<file path="src/rtl/sdram_host_responder.sv">
// sdram_host_responder: on-chip RAM stand-in for the SDRAM controller host
// port. Single-word writes and reads with fixed busy latencies, a held
// read-data handshake, and a saturating count of requests dropped while busy.
module sdram_host_responder #(
  parameter int HADDR_WIDTH = 24,
  parameter int MEM_AW      = 8,
  parameter int WR_LATENCY  = 4,
  parameter int RD_LATENCY  = 6
) (
  input  logic                   clk,
  input  logic                   rst,
  input  logic [HADDR_WIDTH-1:0] haddr,
  input  logic                   wr_enable,
  input  logic [15:0]            wr_data,
  input  logic                   rd_enable,
  output logic [15:0]            rd_data,
  output logic                   rd_rdy,
  input  logic                   rd_ack,
  output logic                   busy,
  output logic [15:0]            drop_cnt
);

  localparam logic [7:0] WR_LAT = 8'(WR_LATENCY);
  localparam logic [7:0] RD_LAT = 8'(RD_LATENCY);

  typedef enum logic [1:0] {
    S_IDLE,
    S_WRITE,
    S_READ,
    S_RDY
  } state_t;

  state_t            state_q, state_d;
  logic [7:0]        cnt_q, cnt_d;
  logic [MEM_AW-1:0] addr_q, addr_d;
  logic [15:0]       wdata_q, wdata_d;
  logic [15:0]       rd_data_q, rd_data_d;
  logic              rd_rdy_q, rd_rdy_d;
  logic              busy_q, busy_d;
  logic [15:0]       drop_q, drop_d;
  logic              mem_we;

  logic [15:0] mem [2**MEM_AW];

  // Upper address bits alias onto the RAM and are intentionally ignored.
  logic unused_haddr_hi;
  assign unused_haddr_hi = ^haddr[HADDR_WIDTH-1:MEM_AW];

  // Next-state, latency counting, handshake and drop-count logic.
  always_comb begin
    state_d   = state_q;
    cnt_d     = cnt_q;
    addr_d    = addr_q;
    wdata_d   = wdata_q;
    rd_data_d = rd_data_q;
    rd_rdy_d  = rd_rdy_q;
    busy_d    = busy_q;
    drop_d    = drop_q;
    mem_we    = 1'b0;

    if (busy_q && (wr_enable || rd_enable) && (drop_q != '1)) begin
      drop_d = drop_q + 16'd1;
    end

    case (state_q)
      S_IDLE: begin
        if (wr_enable) begin
          addr_d  = haddr[MEM_AW-1:0];
          wdata_d = wr_data;
          cnt_d   = WR_LAT;
          busy_d  = 1'b1;
          state_d = S_WRITE;
        end else if (rd_enable) begin
          addr_d  = haddr[MEM_AW-1:0];
          cnt_d   = RD_LAT;
          busy_d  = 1'b1;
          state_d = S_READ;
        end
      end
      S_WRITE: begin
        if (cnt_q == 8'd1) begin
          mem_we  = 1'b1;
          busy_d  = 1'b0;
          state_d = S_IDLE;
        end else begin
          cnt_d = cnt_q - 8'd1;
        end
      end
      S_READ: begin
        if (cnt_q == 8'd1) begin
          rd_data_d = mem[addr_q];
          rd_rdy_d  = 1'b1;
          state_d   = S_RDY;
        end else begin
          cnt_d = cnt_q - 8'd1;
        end
      end
      S_RDY: begin
        if (rd_ack) begin
          rd_rdy_d = 1'b0;
          busy_d   = 1'b0;
          state_d  = S_IDLE;
        end
      end
      default: begin
        state_d = S_IDLE;
      end
    endcase
  end

  // State and registered outputs with synchronous reset.
  always_ff @(posedge clk) begin
    if (rst) begin
      state_q   <= S_IDLE;
      cnt_q     <= '0;
      addr_q    <= '0;
      wdata_q   <= '0;
      rd_data_q <= '0;
      rd_rdy_q  <= 1'b0;
      busy_q    <= 1'b0;
      drop_q    <= '0;
    end else begin
      state_q   <= state_d;
      cnt_q     <= cnt_d;
      addr_q    <= addr_d;
      wdata_q   <= wdata_d;
      rd_data_q <= rd_data_d;
      rd_rdy_q  <= rd_rdy_d;
      busy_q    <= busy_d;
      drop_q    <= drop_d;
    end
  end

  // Backing RAM: not cleared by reset; a reset on the final write cycle aborts it.
  always_ff @(posedge clk) begin
    if (mem_we && !rst) begin
      mem[addr_q] <= wdata_q;
    end
  end

  assign rd_data  = rd_data_q;
  assign rd_rdy   = rd_rdy_q;
  assign busy     = busy_q;
  assign drop_cnt = drop_q;

endmodule

</file>
<file path="config.mk">
export PLATFORM = asap7
export DESIGN_NAME = sdram_host_responder
export DESIGN_NICKNAME = d
export VERILOG_FILES = /design/src/rtl/sdram_host_responder.sv
export SDC_FILE = /design/constraint.sdc
export NUM_CORES = 2
export LEC_CHECK = 0
export BUFFER_PORTS_ARGS = -buffer_cell BUFx2_ASAP7_75t_R
export CAP_MARGIN = 20
export CELL_PAD_IN_SITES_DETAIL_PLACEMENT = 2
export CELL_PAD_IN_SITES_GLOBAL_PLACEMENT = 2
export CORE_MARGIN = 1.5
export CORE_UTILIZATION = 43
export CORNER = WC
export CTS_CLUSTER_DIAMETER = 20
export CTS_CLUSTER_SIZE = 12
export DETAILED_ROUTE_END_ITERATION = 7
export GPL_TIMING_DRIVEN = 1
export PLACE_DENSITY_LB_ADDON = 0.1
export SLEW_MARGIN = 15
export SYNTH_ARGS = -nofsm -noshare
export SYNTH_HDL_FRONTEND = slang
export SYNTH_SLANG_ARGS = --single-unit
</file>
<file path="constraint.sdc">
# times in ps, capacitances in fF
create_clock -name clk -period 805 [get_ports clk]
set_clock_uncertainty 15 [all_clocks]
set_input_delay 80.5 -clock clk [delete_from_list [all_inputs] [get_ports clk]]
set_output_delay 80.5 -clock clk [all_outputs]
set_load 5 [all_outputs]
</file>
==> results.sh <==
export IMPL_clkLatencyLatePin_ps=201
export IMPL_regArea_um2=1210
export IMPL_io_pins=79
export IMPL_r2r_start="cnt_q[3]"
export IMPL_netlist_instances=22100
export IMPL_powerDensity_nw_per_um2=4440
export IMPL_ys_warn_count=1
export IMPL_hpwl_mm=56.3
export IMPL_tns_ps=0
export IMPL_final_area_um2=3040
export IMPL_clockBufferDepth=4
export IMPL_r2r_cells=8
export IMPL_portBuffers=62
export IMPL_finalCritPeriodShare=0.997
export IMPL_synth_ff_type="DFFHQNx1"
export IMPL_cts_tree="built"
export IMPL_die_w_um=84.5
export IMPL_hold_viol_final=0
export IMPL_arrival_ps=939
export IMPL_initial_core_util=0.432
export IMPL_vdd_drop_max_v=0.00334
export IMPL_n_antenna_cell=0
export IMPL_syn_area_um2=2860
export IMPL_status="finished, final reports clean"
export IMPL_syn_area_per_cell_um2=0.130
export IMPL_clockRootBuffer="BUFx16f"
export IMPL_critPathKind="reg2reg"
export IMPL_final_common_cell="DFFHQNx1"
export IMPL_routabilityCongestion=0.583
export IMPL_hold_path_startpoint="haddr[0]"
export IMPL_setup_viol=0
export IMPL_cp_max_fo=24
export IMPL_track_usage=0.138
export IMPL_path_clk_slew_ps=19
export IMPL_antenna_left=0
export IMPL_final_max_slew_viol_count=0
export IMPL_wl_per_cell_um=3.75
export IMPL_hold_class="in2reg"
export IMPL_syn_num_nets=22100
export IMPL_critPathRequiredTime_ps=942
export IMPL_core_area_um2=6620
export IMPL_multi_input_area_um2=1410
export IMPL_overflow=0
export IMPL_fmax_mhz=1250
export IMPL_synth_area_leaders="DFFHQNx1, NAND2x1, AOI21x1, OA211x2, AND2x2"
export IMPL_final_cell_mix="DFFHQNx1, NAND2x1, AND2x2"
export IMPL_synth_area_leader_cell="DFFHQNx1"
export IMPL_synthDistinctLibCells=36
export IMPL_slew_headroom=0.140
export IMPL_cts_sinks=4164
export IMPL_rsz0062_at_grt="false"
export IMPL_vias=201000
export IMPL_drive_gt1_frac=0.399
export IMPL_rows=301
export IMPL_worstHoldPathCells=6
export IMPL_drc=0
export IMPL_layout_nets=21700
export IMPL_ys_async_sr_fraction=0
export IMPL_cts_htree_levels=5
export IMPL_fp_dieArea_um2=7150
export IMPL_leakagePower_uw=43.1
export IMPL_ys_seq_area_frac=0.425
export IMPL_min_period_ps=802
export IMPL_critPathLaunch="cnt_q[3]"
export IMPL_grt_pass1_wl_mm=120
export IMPL_start_kind="register"
export IMPL_cts_buffers_inserted=384
export IMPL_maxCapViolations=0
export IMPL_drt_total_wl_mm=85.5
export IMPL_endpoint_kind="register"
export IMPL_grt_pass1_vias=180000
export IMPL_postPlaceCellArea_um2=2850
export IMPL_yosysTopAreaCellShare=0.425
export IMPL_fillers=40400
export IMPL_synth_seq_cells=4164
export IMPL_firstDrtPassIters=6
export IMPL_die_h_um=84.5
export IMPL_grt_max_degree=98
export IMPL_via_per_inst=8.82
export IMPL_worst_pin_slew_ps=275
export IMPL_drtIter0Drc=4182
export IMPL_area_growth_pct=6.22
## cell type report
cell class	instances	area share
clock buffer	449	0.0573
clock inverter	13	0.00137
inverter	1895	0.0274
multi-input combinational	13900	0.463
sequential	4164	0.400
tap	1056	0.0101
timing repair buffer	1305	0.0410
## critical path, stage by stage (launching register included)
cell and delay (ps):
DFFHQNx1 91, AND4x1 71, AND5x1 134, AND3x1 129
NAND2x1 35, BUFx5 65, OR2x2 94, AND2x2 56
AOI21x1 19
## state kept, by name (all words and copies together) (netlist names)
| register | cells |
|---|---|
| mem | 4096 |
| addr_q | 8 |
| drop_cnt | 16 |
| wdata_q | 16 |
| rd_data | 16 |
| busy | 1 |
| state_q | 2 |
| rd_rdy | 1 |
| cnt_q | 8 |
## power breakdown
| group | switching (µW) | internal (µW) | total [µW] |
|---|---|---|---|
| Combinational | 1610 | 1090 | 2720 |
| Clock | 1910 | 3850 | 5770 |
| Sequential | 63.4 | 4930 | 5010 |
## through the flow
stage / worst slack [ps] / hold slack [ps] / util / std cells / power (µW)
after global routing: 2.62 / 32.8 / 0.459 / 22800 / 13800
after floorplan: 208 / 71.1 / - / 22100 / 7220
after detailed placement: 23.8 / 80.4 / 0.430 / 22200 / 7840
after global placement: 21.8 / 79.5 / 0.430 / 22200 / 7830
after CTS: 11.8 / 3.82 / 0.458 / 22800 / 13500
final: 2.76 / 51.9 / 0.459 / 22800 / 13500
## kinds of logic (layout without fill, tap and decap cells)
family | Yosys count | count (layout) | share of synthesized area
flops | 4164 | 4164 | 0.425
buf+inv | 3948 | 3662 | 0.0837
simple gates | 7034 | 7034 | 0.216
compound gates | 6900 | 6900 | 0.275
xor+xnor | 6 | 6 | 0.000337
## path summary, 6_finish.rpt
check / to / slack (ps)
setup / recovery: mem[96][0] / 3
hold / removal: addr_q[0] / 52
setup reg to reg: mem[96][0] / 3
hold reg to reg: mem[199][3] / 81
## cells in the mapped netlist, types with 153 or more instances
cell type and count:
BUFx3 300, OAI21x1 153, DFFHQNx1 4164, BUFx2 1715, NOR2x1 268, OA33x2 424, OA211x2 1890, OA21x2 1888
AOI21x1 2261, OR2x2 338, INVx1 1894, AO21x1 196, NAND2x1 3854, AND2x2 2277
## layer usage
metal,GRT usage,vias up,routed length [µm]
M1,-,72300,-
M2,0.329,120000,35100
M3,0.296,7978,42800
M4,0.0219,939,5770
M5,0.0196,4,1830
M6,0,0,2
M7,0,-,0
## what timing repair did
item,in CTS,in global routing
setup endpoints to repair,0,108
endpoints found under the hold margin,52,0
hold buffers,147,0
setup buffers,0,3
resized for setup,0,3
(Power assumes the default switching activity.)
